<file path="config.mk">
export PLATFORM = ihp-sg13g2
export DESIGN_NAME = dds_phase_ctrl
export DESIGN_NICKNAME = d
export VERILOG_FILES = /design/src/rtl/dds_pkg.sv /design/src/rtl/dds_phase_acc.sv /design/src/rtl/dds_phase_ctrl.sv
export SDC_FILE = /design/constraint.sdc
export NUM_CORES = 1
export LEC_CHECK = 0
export ABC_AREA = 1
export BUFFER_PORTS_ARGS = -buffer_cell sg13g2_buf_2
export CORE_MARGIN = 22
export CORE_UTILIZATION = 65
export CTS_CLUSTER_DIAMETER = 100
export CTS_CLUSTER_SIZE = 5
export DETAILED_ROUTE_END_ITERATION = 10
export PLACE_DENSITY = 0.93
export SYNTH_ARGS = -nofsm -noshare
export SYNTH_HDL_FRONTEND = slang
export SYNTH_SLANG_ARGS = --single-unit
</file>
<file path="constraint.sdc">
create_clock -name Fg_CLK -period 8.01 [get_ports Fg_CLK]
set_input_delay 2.0025 -clock Fg_CLK [delete_from_list [all_inputs] [get_ports Fg_CLK]]
set_output_delay 2.0025 -clock Fg_CLK [all_outputs]
set_load 0.02 [all_outputs]
</file>
<file path="src/rtl/dds_pkg.sv">
// Shared widths, state encoding and small helpers for the DDS phase controller.
package dds_pkg;

    localparam int ACC_W  = 32;
    localparam int ADDR_W = 11;

    typedef enum logic [1:0] {
        ST_IDLE = 2'd0,
        ST_RUN  = 2'd1,
        ST_PEND = 2'd2
    } dds_state_t;

    // True while the accumulator is advancing (a new tuning word may be pending).
    function automatic logic st_active(input dds_state_t s);
        return (s == ST_RUN) || (s == ST_PEND);
    endfunction

endpackage

</file>
<file path="src/rtl/dds_phase_acc.sv">
// Phase accumulator register with carry-out and the upper phase bits of the next value.
module dds_phase_acc #(
    parameter int ACC_W  = 32,
    parameter int ADDR_W = 11
) (
    input  logic              clk,
    input  logic              rst,
    input  logic              clr,
    input  logic              en,
    input  logic [ACC_W-1:0]  ftw,
    output logic [ADDR_W-1:0] phase_next,
    output logic              carry
);

    logic [ACC_W-1:0] acc;
    logic [ACC_W:0]   sum;

    // One-bit-wider add exposes the carry-out of acc + ftw.
    always_comb begin
        sum        = {1'b0, acc} + {1'b0, ftw};
        phase_next = sum[ACC_W-1 -: ADDR_W];
        carry      = sum[ACC_W];
    end

    // Accumulator register; synchronous clear takes priority over advancing.
    always_ff @(posedge clk or posedge rst) begin
        if (rst) begin
            acc <= '0;
        end else if (clr) begin
            acc <= '0;
        end else if (en) begin
            acc <= sum[ACC_W-1:0];
        end
    end

endmodule

</file>
<file path="src/rtl/dds_phase_ctrl.sv">
// DDS phase controller: accumulator-driven LUT address generation with
// phase-continuous (carry-aligned) tuning-word updates via shadow registers.
module dds_phase_ctrl #(
    parameter int ACC_W   = dds_pkg::ACC_W,
    parameter int ADDR_W  = dds_pkg::ADDR_W,
    parameter int LUT_LAT = 1
) (
    input  logic              Fg_CLK,
    input  logic              RESET,
    input  logic              run,
    input  logic              cfg_valid,
    output logic              cfg_ready,
    input  logic [ACC_W-1:0]  cfg_ftw,
    input  logic [ADDR_W-1:0] cfg_poff,
    output logic [ADDR_W-1:0] Address,
    output logic              addr_valid,
    output logic              lut_valid,
    output logic              wrap,
    output logic [1:0]        state_o
);

    import dds_pkg::*;

    dds_state_t        state;
    logic [ACC_W-1:0]  ftw_a;
    logic [ACC_W-1:0]  ftw_s;
    logic [ADDR_W-1:0] poff_a;
    logic [ADDR_W-1:0] poff_s;
    logic [LUT_LAT-1:0] lut_sr;

    logic [ADDR_W-1:0] phase_next;
    logic              carry;
    logic              xfer;
    logic              apply;
    logic              acc_en;
    logic              acc_clr;

    // Handshake and accumulator control. The shadow is applied on a carry edge,
    // or immediately when the active tuning word is zero (no carry would ever come).
    always_comb begin
        xfer    = cfg_valid & cfg_ready;
        apply   = (state == ST_PEND) && run && (carry || (ftw_a == '0));
        acc_en  = st_active(state) && run;
        acc_clr = !st_active(state) || !run || apply;
    end

    dds_phase_acc #(
        .ACC_W  (ACC_W),
        .ADDR_W (ADDR_W)
    ) u_acc (
        .clk        (Fg_CLK),
        .rst        (RESET),
        .clr        (acc_clr),
        .en         (acc_en),
        .ftw        (ftw_a),
        .phase_next (phase_next),
        .carry      (carry)
    );

    // Control FSM with registered outputs; Address always tracks the value acc takes on this edge.
    always_ff @(posedge Fg_CLK or posedge RESET) begin
        if (RESET) begin
            state      <= ST_IDLE;
            ftw_a      <= '0;
            poff_a     <= '0;
            ftw_s      <= '0;
            poff_s     <= '0;
            Address    <= '0;
            addr_valid <= 1'b0;
            wrap       <= 1'b0;
            cfg_ready  <= 1'b0;
        end else begin
            case (state)
                ST_IDLE: begin
                    wrap      <= 1'b0;
                    cfg_ready <= 1'b1;
                    if (xfer) begin
                        ftw_a  <= cfg_ftw;
                        poff_a <= cfg_poff;
                    end
                    if (run) begin
                        state      <= ST_RUN;
                        Address    <= xfer ? cfg_poff : poff_a;
                        addr_valid <= 1'b1;
                    end else begin
                        Address    <= '0;
                        addr_valid <= 1'b0;
                    end
                end

                ST_RUN: begin
                    if (!run) begin
                        state      <= ST_IDLE;
                        Address    <= '0;
                        addr_valid <= 1'b0;
                        wrap       <= 1'b0;
                        cfg_ready  <= 1'b1;
                        if (xfer) begin
                            ftw_a  <= cfg_ftw;
                            poff_a <= cfg_poff;
                        end
                    end else begin
                        Address    <= phase_next + poff_a;
                        addr_valid <= 1'b1;
                        wrap       <= carry;
                        if (xfer) begin
                            ftw_s     <= cfg_ftw;
                            poff_s    <= cfg_poff;
                            state     <= ST_PEND;
                            cfg_ready <= 1'b0;
                        end else begin
                            cfg_ready <= 1'b1;
                        end
                    end
                end

                ST_PEND: begin
                    if (!run) begin
                        state      <= ST_IDLE;
                        ftw_s      <= '0;
                        poff_s     <= '0;
                        Address    <= '0;
                        addr_valid <= 1'b0;
                        wrap       <= 1'b0;
                        cfg_ready  <= 1'b1;
                    end else if (apply) begin
                        // acc restarts at 0, so the new phase starts exactly at poff_s.
                        state      <= ST_RUN;
                        ftw_a      <= ftw_s;
                        poff_a     <= poff_s;
                        Address    <= poff_s;
                        addr_valid <= 1'b1;
                        wrap       <= carry;
                        cfg_ready  <= 1'b1;
                    end else begin
                        Address    <= phase_next + poff_a;
                        addr_valid <= 1'b1;
                        wrap       <= 1'b0;
                        cfg_ready  <= 1'b0;
                    end
                end

                default: begin
                    state      <= ST_IDLE;
                    Address    <= '0;
                    addr_valid <= 1'b0;
                    wrap       <= 1'b0;
                    cfg_ready  <= 1'b1;
                end
            endcase
        end
    end

    // LUT_LAT-stage delay of addr_valid marking valid lookup-table data.
    always_ff @(posedge Fg_CLK or posedge RESET) begin
        if (RESET) begin
            lut_sr <= '0;
        end else begin
            lut_sr[0] <= addr_valid;
            for (int unsigned i = 1; i < LUT_LAT; i++) begin
                lut_sr[i] <= lut_sr[i-1];
            end
        end
    end

    // Output views of internal state.
    always_comb begin
        lut_valid = lut_sr[LUT_LAT-1];
        state_o   = state;
    end

endmodule

</file>
==> summary.txt, run 1 <==
Outcome
  – Run status: finished, violations left
  – Failing checks: max-fanout violations

Global route
  – First-pass GRT wire length: 48100 um
  – Overall Global Routing Usage: 11.6%
  – Initial antenna violation count: 0
  – Maximum number of pins on one net before global-route repair: 17
  – Remaining global-route overflow: 0
  – Vias in the first global route: 7154

Clocking
  – Resize count post-CTS: 0
  – Buffers from clock root to sink, at most: 3
  – CTS tree: built
  – Clock tree root driver cell: buf_8
  – CTS Sinks: 135
  – Clock transition at the register clock pins on the worst setup and hold paths after CTS: 0.03 ns
  – Hold buffer count at CTS: 0
  – Count of H-tree levels built during CTS: 5
  – Clock insertion delay at the later pin of the skew report: 0.37 ns
  – Post-CTS setup buffers: 0
  – Number of buffers created by CTS: 49

Timing
  – Fin crit period: 4.23 ns
  – Pins over their fanout limit: 1
  – Final Max Slew Viols: 0
  – Hold Slack: 0.210 ns
  – Setup violators final: 0
  – Peak clock frequency supported by timing: 237 MHz
  – Worst slew margin: 86.2%
  – Fin Clk Skew: 0.0120 ns
  – Worst-case setup margin in the final layout: 3.78 ns
  – Slew at the pin with the worst max-slew slack: 0.347 ns
  – Post-route clock period utilization: 52.8%
  – Hold Vio Cnt, Final: 0
  – RSZ-0062 raised after global routing: false
  – Post-route setup TNS: 0 ns

Setup path
  – Worst path arrival time: 4.46 ns
  – Max Fanout on Critical Path: 7
  – Most used cell along the critical path: nand2_2
  – Crit start category: flop
  – FF-to-FF path depth: 41
  – Worst path required time: 8.24 ns
  – Crit end category: flop
  – Class of the most critical setup path: flop to flop
  – Slowest cell delay on critical path: 0.24 ns
  – Endpoint of the lowest-slack register-to-register path: Address[3]
  – R2R Path Start: ftw_a[0]
  – Reg-to-reg setup timing slack: 3.78 ns
  – Slowest cell on crit path: dfrbpq_1

Finish
  – Number of fill cells: 765
  – Most used cells in the layout excluding fill and tap cells: nand2_1, dfrbpq_1, inv_1
  – Flip-flop and latch area: 6610 um2
  – Total non-filler cell area in the finished layout: 15800 um2
  – Signed area change from the synthesized netlist to the final layout: 16.8%
  – Proportion of layout cells with a drive suffix above 1: 13.6%
  – Antenna diode count: 0
  – Most frequent standard cell in the layout excluding fill and tap cells: nand2_1
  – Number of nets at the end of the flow: 1161
  – Non-filler instance count after layout: 1119
  – Final core utilization: 76.6%
  – Area of the multi-input gates: 5980 um2

Yosys
  – Number of distinct library cell variants in the gate-level netlist after synthesis: 27
  – Area of the mapped netlist: 13600 um2
  – Gate count of the mapped netlist: 968
  – Post-Syn Nets: 1015
  – Yosys warnings: 1
  – Share of the yosys chip area belonging to registers: 48.8%
  – Number of synthesized register bits: 135
  – Avg Inst Size Synth: 14.0 um2

Floorplanning
  – # IOs: 64
  – Tap cell instance count: 0
  – Total Die Area: 35500 um2
  – Core ar.: 20700 um2
  – Width of the die: 188 um
  – Die height: 188 um
  – Initial Utilization: 65.6%
  – Cell row count: 38

Power
  – Maximum resistive drop on vdd: 3.41 mV
  – Pwr Density: 180 nW/um2
  – Leakage power figure: 443 nW
  – Final total power: 2.86 mW

Min path
  – Min-delay worst type: flop to flop
  – Hold Crit Start: addr_valid
  – Hold path depth: 0
  – Hold path endpoint: lut_valid

Run
  – Max-cap check violation count: 0

Place
  – Final RePlAce weighted congestion: 0.499
  – Setup slack at placement: 4.15 ns
  – Placed cell count: 1063
  – Cell area reported after detailed placement: 14300 um2
  – Post-DP HPWL: 19800 um
  – Port buffer count: 63

Routing
  – Routed len/inst: 27.8 um
  – Antenna viol nets, final: 0
  – Via count: 7558
  – Via-per-instance ratio: 6.75
  – First drt pass iteration count: 5
  – DRT iter0 DRCs: 616
  – Total length of routed wires: 31100 um
  – Detailed-route DRC error count: 0
## layout make-up
type,instances,share of cell area (%)
clock buffer,49,9.49
clock inverter,7,0.240
inverter,115,3.96
multi-input combinational,680,37.8
sequential,135,41.7
timing repair buffer,133,6.81
## worst max-delay path by stage
stage | startpoint | endpoint | slack (ns) | cells past startpoint
2_1_floorplan | RESET | Address[0] | 3.49 | 1
3_3_place_gp | run | ftw_s[21] | 4.36 | 11
3_5_place_dp | ftw_a[0] | Address[3] | 4.15 | 41
4_1_cts | ftw_a[0] | Address[3] | 3.89 | 41
5_1_grt | ftw_a[1] | Address[3] | 3.43 | 41
6_report | ftw_a[0] | Address[3] | 3.78 | 41
## synthesized netlist by cell type
cell,count,area share [%]
a21o_1,2,0.19
nor3_1,5,0.33
nor2_1,98,5.2
nand2_1,207,11
nand3_1,53,3.5
a21oi_2,2,0.21
a21oi_1,67,4.5
nand2b_1,9,0.60
dfrbpq_1,135,49
nor4_1,8,0.64
nand2b_2,1,0.11
nand3b_1,1,0.094
nor2b_1,18,1.2
buf_4,7,0.75
nand2_2,36,2.9
inv_2,1,0.054
buf_2,6,0.40
xnor2_1,16,1.7
o21ai_1,102,6.8
mux2_1,10,1.3
a22oi_1,9,0.72
xor2_1,10,1.1
or2_1,21,1.4
and3_1,1,0.094
nand4_1,4,0.32
inv_1,114,4.6
buf_1,25,1.3
## layer usage
metal | wire length [um] | global-route usage (%) | share of wire, % | vias up
Metal2 | 15600 | 31.9 | 50 | 3429
Metal1 | - | - | - | 3498
Metal4 | 4060 | 1.93 | 13 | 10
Metal3 | 11400 | 14.8 | 37 | 621
Metal5 | 44 | 0 | 0.14 | -
## cell families after synthesis
family | count (synthesis) | share of synthesized area (%)
buffers and inverters | 153 | 7.12
xor gates and xnor gates | 26 | 2.78
AOI/OAI and AO/OA | 182 | 12.4
muxes | 10 | 1.34
and+or+nand+nor | 462 | 27.6
DFF | 135 | 48.8
## critical path: cells and delay by family (launching register included)
family / cells / cell delay [ns]
AND/OR/NAND/NOR: 33 / 2.68
buffers and inverters: 4 / 0.69
AO/OA/AOI/OAI: 4 / 0.49
flip-flops: 1 / 0.24
## sequential cells by signal, indices dropped and copies added, names as in the netlist
register / flops
poff_s: 11
ftw_a: 32
wrap: 1
poff_a: 11
ftw_s: 32
u_acc.acc: 32
addr_valid: 1
lut_valid: 1
cfg_ready: 1
Address: 11
state_o: 2
## report_power, final
| group | switching, mW | internal [mW] |
|---|---|---|
| registers | 0.0994 | 1.22 |
| clock network | 0.262 | 0.594 |
| logic | 0.431 | 0.248 |
Power figures use the tool's default switching activity.
==> run 2: changes to the inputs <==
Settings changed: CORE_UTILIZATION 65 to 60, PLACE_DENSITY 0.93 to 0.87.
Clock period 8.01 ns to 3.9 ns, I/O delays scaled along.
==> run 2 against run 1 <==
Effect of this change:
- combinational power increased by 99%
- setup slack got worse by 3.5 ns
- the flow still finishes with violations (max-fanout violations)
- total power increased by 100%
- register-to-register slack got worse by 3.5 ns
- highest routed layer unchanged
- worst hold slack got worse by 0.0060 ns
- clock power increased by 100%
- critical endpoint is now Address[4]
- non-clock buffer count increased by 13
==> summary.txt, run 2 (same netlist as run 1, synthesis figures left out) <==
Timing
  – Slew at the pin with the worst max-slew slack: 0.390 ns (was 0.347 ns)
  – Hold Vio Cnt, Final: 0 (unchanged)
  – Post-route setup TNS: 0 ns (unchanged)
  – Fin Clk Skew: 0.00809 ns (was 0.0120 ns)
  – Pins over their fanout limit: 1 (unchanged)
  – Fin crit period: 3.62 ns (was 4.23 ns)
  – Peak clock frequency supported by timing: 276 MHz (was 237 MHz)
  – Setup violators final: 0 (unchanged)
  – Final Max Slew Viols: 0 (unchanged)
  – Worst slew margin: 84.5% (was 86.2%)
  – Post-route clock period utilization: 92.7% (was 52.8%)

Routing
  – WL Metal2: 14500 um (was 15600 um)
  – Antenna viol nets, final: 0 (unchanged)
  – Detail Route Metal3 WL: 10300 um (was 11400 um)
  – First drt pass iteration count: 4 (was 5)
  – Metal4 WL post-DR: 1680 um (was 4060 um)
  – Detailed-route DRC error count: 0 (unchanged)
  – Via-per-instance ratio: 6.06 (was 6.75)
  – Via count: 6862 (was 7558)
  – DRT iter0 DRCs: 399 (was 616)
  – Routed len/inst: 23.4 um (was 27.8 um)
  – Total length of routed wires: 26500 um (was 31100 um)

Finish
  – Antenna diode count: 0 (unchanged)
  – Area of the multi-input gates: 5990 um2 (was 5980 um2)
  – Number of nets at the end of the flow: 1174 (was 1161)
  – Number of fill cells: 968 (was 765)
  – Flip-flop and latch area: 6620 um2 (was 6610 um2)
  – Largest registers: ftw_a x32, ftw_s x32, u_acc.acc x32 (unchanged)
  – Most frequent standard cell in the layout excluding fill and tap cells: nand2_1 (unchanged)
  – Signed area change from the synthesized netlist to the final layout: 18.0% (was 16.8%)
  – Proportion of layout cells with a drive suffix above 1: 14.3% (was 13.6%)
  – Most used cells in the layout excluding fill and tap cells: nand2_1, dfrbpq_1, inv_1 (unchanged)
  – Final core utilization: 72.2% (was 76.6%)

Global route
  – Maximum number of pins on one net before global-route repair: 17 (unchanged)
  – Vias in the first global route: 6618 (was 7154)
  – Remaining global-route overflow: 0 (unchanged)
  – Initial antenna violation count: 0 (unchanged)
  – Overall Global Routing Usage: 9.62% (was 11.6%)
  – First-pass GRT wire length: 41400 um (was 48100 um)

Clocking
  – CTS tree: built (unchanged)
  – Hold buffer count at CTS: 0 (unchanged)
  – Number of buffers created by CTS: 49 (unchanged)
  – Buffers from clock root to sink, at most: 3 (unchanged)
  – CTS Sinks: 135 (unchanged)
  – Clock transition at the register clock pins on the worst setup and hold paths after CTS: 0.03 ns (about the same)
  – Count of H-tree levels built during CTS: 5 (unchanged)
  – Clock insertion delay at the later pin of the skew report: 0.37 ns (about the same)
  – Clock tree root driver cell: buf_8 (unchanged)

Power
  – Leakage power figure: 507 nW (was 443 nW)
  – Pwr Density: 361 nW/um2 (was 180 nW/um2)
  – Maximum resistive drop on vdd: 7.42 mV (was 3.41 mV)
  – Final total power: 5.77 mW (was 2.86 mW)

Min path
  – Min-delay worst type: flop to flop (unchanged)

Setup path
  – Crit end category: flop (unchanged)
  – Worst path arrival time: 3.86 ns (was 4.46 ns)
  – Most used cell along the critical path: nand2_2 (unchanged)
  – Class of the most critical setup path: flop to flop (unchanged)
  – Worst path required time: 4.14 ns (was 8.24 ns)
  – Slowest cell delay on critical path: 0.21 ns (was 0.24 ns)
  – Crit start category: flop (unchanged)
  – Max Fanout on Critical Path: 5 (was 7)
  – Slowest cell on crit path: dfrbpq_1 (unchanged)

Outcome
  – Failing checks: max-fanout violations (unchanged)
  – Run status: finished, violations left (unchanged)

Floorplanning
  – Core ar.: 22100 um2 (was 20700 um2)
  – Tap cell instance count: 0 (unchanged)
  – Width of the die: 194 um (was 188 um)
  – Total Die Area: 37800 um2 (was 35500 um2)
  – Initial Utilization: 61.2% (was 65.6%)
  – # IOs: 64 (unchanged)
  – Die height: 194 um (was 188 um)
  – Cell row count: 39 (was 38)

Place
  – Port buffer count: 63 (unchanged)
  – Final RePlAce weighted congestion: 0.500 (was 0.499)
  – Post-DP HPWL: 19400 um (was 19800 um)

Run
  – Max-cap check violation count: 0 (unchanged)
## run 2: final timing paths
path | endpoint | from | depth (start not counted) | slack (ns)
worst max register to register | Address[4] | ftw_a[1] | 40 | 0.28
worst min register to register | lut_valid | addr_valid | 0 | 0.20
max in group asynchronous | state_o[1] | RESET | 6 | 2.08
worst min-delay path | lut_valid | addr_valid | 0 | 0.20
worst max-delay path | Address[4] | ftw_a[1] | 40 | 0.28
min in group asynchronous | poff_s[2] | RESET | 3 | 1.07
## run 2: final cells by class
| type | instances | share of cell area, % |
|---|---|---|
| flip-flops and latches | 135 | 41.4 |
| multi-input cells | 680 | 37.4 |
| clock buffers | 49 | 9.40 |
| repair buffers | 146 | 7.66 |
| inverters | 115 | 3.92 |
| clock inverters | 7 | 0.238 |
## run 2: layer usage
metal / part of all wire [%] / GRT usage (%)
Metal2: 55 / 25.9
Metal3: 39 / 13.5
Metal4: 6.3 / 0.542
Metal5: 0.10 / 0
## run 2: worst max-delay path: cells and delay by family (launching register included)
kind	cells	cell delay, ns
buffers and inverters	2	0.33
flip-flops	1	0.21
AO/OA/AOI/OAI	3	0.37
AND/OR/NAND/NOR	35	2.61
## run 2: metrics by stage
stage          hold slack [ns]  cells  worst slack [ns]  cell area [um2]
2_1_floorplan            0.251    968             0.411            13600
3_3_place_gp             0.197   1065             0.442            14300
3_5_place_dp             0.197   1065             0.255            14300
4_1_cts                  0.211   1121             0.182            15900
5_1_grt                  0.212   1132           -0.0344            16000
6_report                 0.204   1132             0.283            16000
## run 2: power breakdown
part	total (mW)	internal (mW)	switching (mW)
combinational	1.35	0.527	0.824
sequential	2.70	2.51	0.192
clock	1.72	1.22	0.500
## run 2: timing repair
item                                    CTS  global route
endpoints found under the setup margin    0            55
setup buffers                             0            12
endpoints found under the hold margin     0             0
resized for setup                         0            10
==> run 3: changes to the inputs <==
Settings changed: PLACE_DENSITY 0.87 to 0.92.
==> run 3 against run 2 <==
Effect of this change:
- the run still ends with max-fanout violations unresolved
- setup slack got worse by 0.11 ns
- utilization is 0.70 points higher
- sequential power is essentially flat
- count of clock-buffer cells in the layout unchanged
- routed wire length rose by 7.8%
- highest routed layer unchanged
==> summary.txt, run 3 (same netlist as run 1, synthesis figures left out) <==
Setup path
  – Family with the most delay on the worst path: simple AND/OR/NAND/NOR gates (unchanged)
  – Worst path arrival time: 3.95 ns (was 3.86 ns)
  – Buffers and inverters on the worst path: 3 (was 2)
  – Slowest cell on crit path: dfrbpq_2 (was dfrbpq_1)
  – Class of the most critical setup path: flop to flop (unchanged)
  – R2R Path Start: ftw_a[1] (unchanged)
  – Worst path required time: 4.12 ns (was 4.14 ns)
  – Crit start category: flop (unchanged)
  – Crit end category: flop (unchanged)
  – Max Fanout on Critical Path: 4 (was 5)
  – Origin of the worst setup path: ftw_a[1] (unchanged)
  – Most used cell along the critical path: nand2_2 (unchanged)
  – Slowest cell delay on critical path: 0.20 ns (was 0.21 ns)

Clocking
  – Number of buffers created by CTS: 49 (unchanged)
  – Clock transition at the register clock pins on the worst setup and hold paths after CTS: 0.03 ns (about the same)
  – Buffers from clock root to sink, at most: 3 (unchanged)
  – CTS tree: built (unchanged)
  – Count of H-tree levels built during CTS: 5 (unchanged)
  – Clock insertion delay at the later pin of the skew report: 0.37 ns (about the same)
  – CTS Sinks: 135 (unchanged)
  – Clock tree root driver cell: buf_8 (unchanged)

Place
  – Cell area reported after detailed placement: 14300 um2 (about the same)
  – Port buffer count: 63 (unchanged)
  – Post-DP HPWL: 19400 um (about the same)
  – Setup slack at placement: 0.233 ns (was 0.255 ns)
  – Final RePlAce weighted congestion: 0.508 (was 0.500)
  – Placed cell count: 1068 (was 1065)

Floorplanning
  – # IOs: 64 (unchanged)
  – Die height: 194 um (unchanged)
  – Width of the die: 194 um (unchanged)
  – Initial Utilization: 61.2% (unchanged)
  – Cell row count: 39 (unchanged)
  – Tap cell instance count: 0 (unchanged)
  – Total Die Area: 37800 um2 (unchanged)
  – Core ar.: 22100 um2 (unchanged)

Timing
  – Post-route setup TNS: 0 ns (unchanged)
  – Slew at the pin with the worst max-slew slack: 0.426 ns (was 0.390 ns)
  – Final Max Slew Viols: 0 (unchanged)
  – Fin crit period: 3.73 ns (was 3.62 ns)
  – Worst slew margin: 83.0% (was 84.5%)
  – Pins over their fanout limit: 1 (unchanged)
  – Fin Clk Skew: 0.00824 ns (was 0.00809 ns)
  – RSZ-0062 raised after global routing: true
  – Peak clock frequency supported by timing: 268 MHz (was 276 MHz)
  – Worst-case setup margin in the final layout: 0.172 ns (was 0.283 ns)
  – Hold Vio Cnt, Final: 0 (unchanged)
  – Setup violators final: 0 (unchanged)
  – Post-route clock period utilization: 95.6% (was 92.7%)

Routing
  – Routed len/inst: 24.9 um (was 23.4 um)
  – Via count: 7272 (was 6862)
  – First drt pass iteration count: 4 (unchanged)
  – DRT iter0 DRCs: 540 (was 399)
  – Detailed-route DRC error count: 0 (unchanged)
  – Total length of routed wires: 28600 um (was 26500 um)
  – Via-per-instance ratio: 6.34 (was 6.06)
  – Antenna viol nets, final: 0 (unchanged)

Min path
  – Min-delay worst type: flop to flop (unchanged)
  – Hold Crit Start: addr_valid (unchanged)

Outcome
  – Failing checks: max-fanout violations (unchanged)
  – Run status: finished, violations left (unchanged)

Finish
  – Proportion of layout cells with a drive suffix above 1: 15.3% (was 14.3%)
  – Signed area change from the synthesized netlist to the final layout: 19.1% (was 18.0%)
  – Most used cells in the layout excluding fill and tap cells: nand2_1, dfrbpq_1, inv_1 (unchanged)
  – Most frequent standard cell in the layout excluding fill and tap cells: nand2_1 (unchanged)
  – Non-filler instance count after layout: 1147 (was 1132)
  – Number of nets at the end of the flow: 1189 (was 1174)
  – Largest registers: ftw_a x32, ftw_s x32, u_acc.acc x32 (unchanged)
  – Antenna diode count: 0 (unchanged)
  – Total non-filler cell area in the finished layout: 16200 um2 (was 16000 um2)

Global route
  – Initial antenna violation count: 0 (unchanged)
  – First-pass GRT wire length: 42400 um (was 41400 um)
  – Maximum number of pins on one net before global-route repair: 17 (unchanged)
  – Vias in the first global route: 6645 (was 6618)
  – Overall Global Routing Usage: 9.80% (was 9.62%)
  – Remaining global-route overflow: 0 (unchanged)

Power
  – Maximum resistive drop on vdd: 9.90 mV (was 7.42 mV)
  – Pwr Density: 363 nW/um2 (was 361 nW/um2)
  – Leakage power figure: 511 nW (was 507 nW)

Run
  – Max-cap check violation count: 0 (unchanged)
## run 3: worst register-to-register path: cells and delay by family (launching register included)
family | cells | stage delay, ns
DFF | 1 | 0.20
and+or+nand+nor | 35 | 2.84
AOI/OAI and AO/OA | 2 | 0.28
buffers and inverters | 3 | 0.29
## run 3: through the flow
step / util, % / power [mW] / hold WS [ns]
after floorplan: - / 3.66 / 0.251
after global placement: 64.8 / 3.94 / 0.209
after detailed placement: 64.8 / 4.00 / 0.206
after CTS: 71.7 / 5.77 / 0.211
after global routing: 72.9 / 6.10 / 0.219
final: 72.9 / 5.86 / 0.212
## run 3: path summary, 6_finish.rpt
path | slack, ns | cells after the start | to
setup reg to reg | 0.17 | 40 | Address[9]
hold / removal | 0.21 | 0 | lut_valid
min in group asynchronous | 0.99 | 2 | Address[2]
hold reg to reg | 0.21 | 0 | lut_valid
setup / recovery | 0.17 | 40 | Address[9]
max in group asynchronous | 2.02 | 6 | ftw_a[16]
## run 3: final cells by class
| type | instances | area [um2] |
|---|---|---|
| clock buffers | 49 | 1500 |
| clock inverters | 7 | 38.1 |
| fillers | 899 | 6000 |
| inverters | 115 | 628 |
| multi-input cells | 680 | 5990 |
| flip-flops and latches | 135 | 6620 |
| repair buffers | 161 | 1370 |
## run 3: per-layer routing
metal	routed length, um	vias up	global-route usage (%)
Metal1	-	3561	-
Metal2	14900	3257	26.7
Metal3	10800	443	13.7
Metal4	2780	11	0.385
Metal5	83	-	0
## run 3: timing repair
item                                    in CTS  in global routing
resized for setup                            0                 26
endpoints found under the setup margin       0                 72
setup buffers                                0                 24
hold buffers                                 0                  0
## run 3: power by group
part	switching (mW)	total, mW	internal (mW)
combinational	0.870	1.41	0.542
clock	0.516	1.74	1.22
sequential	0.198	2.71	2.51
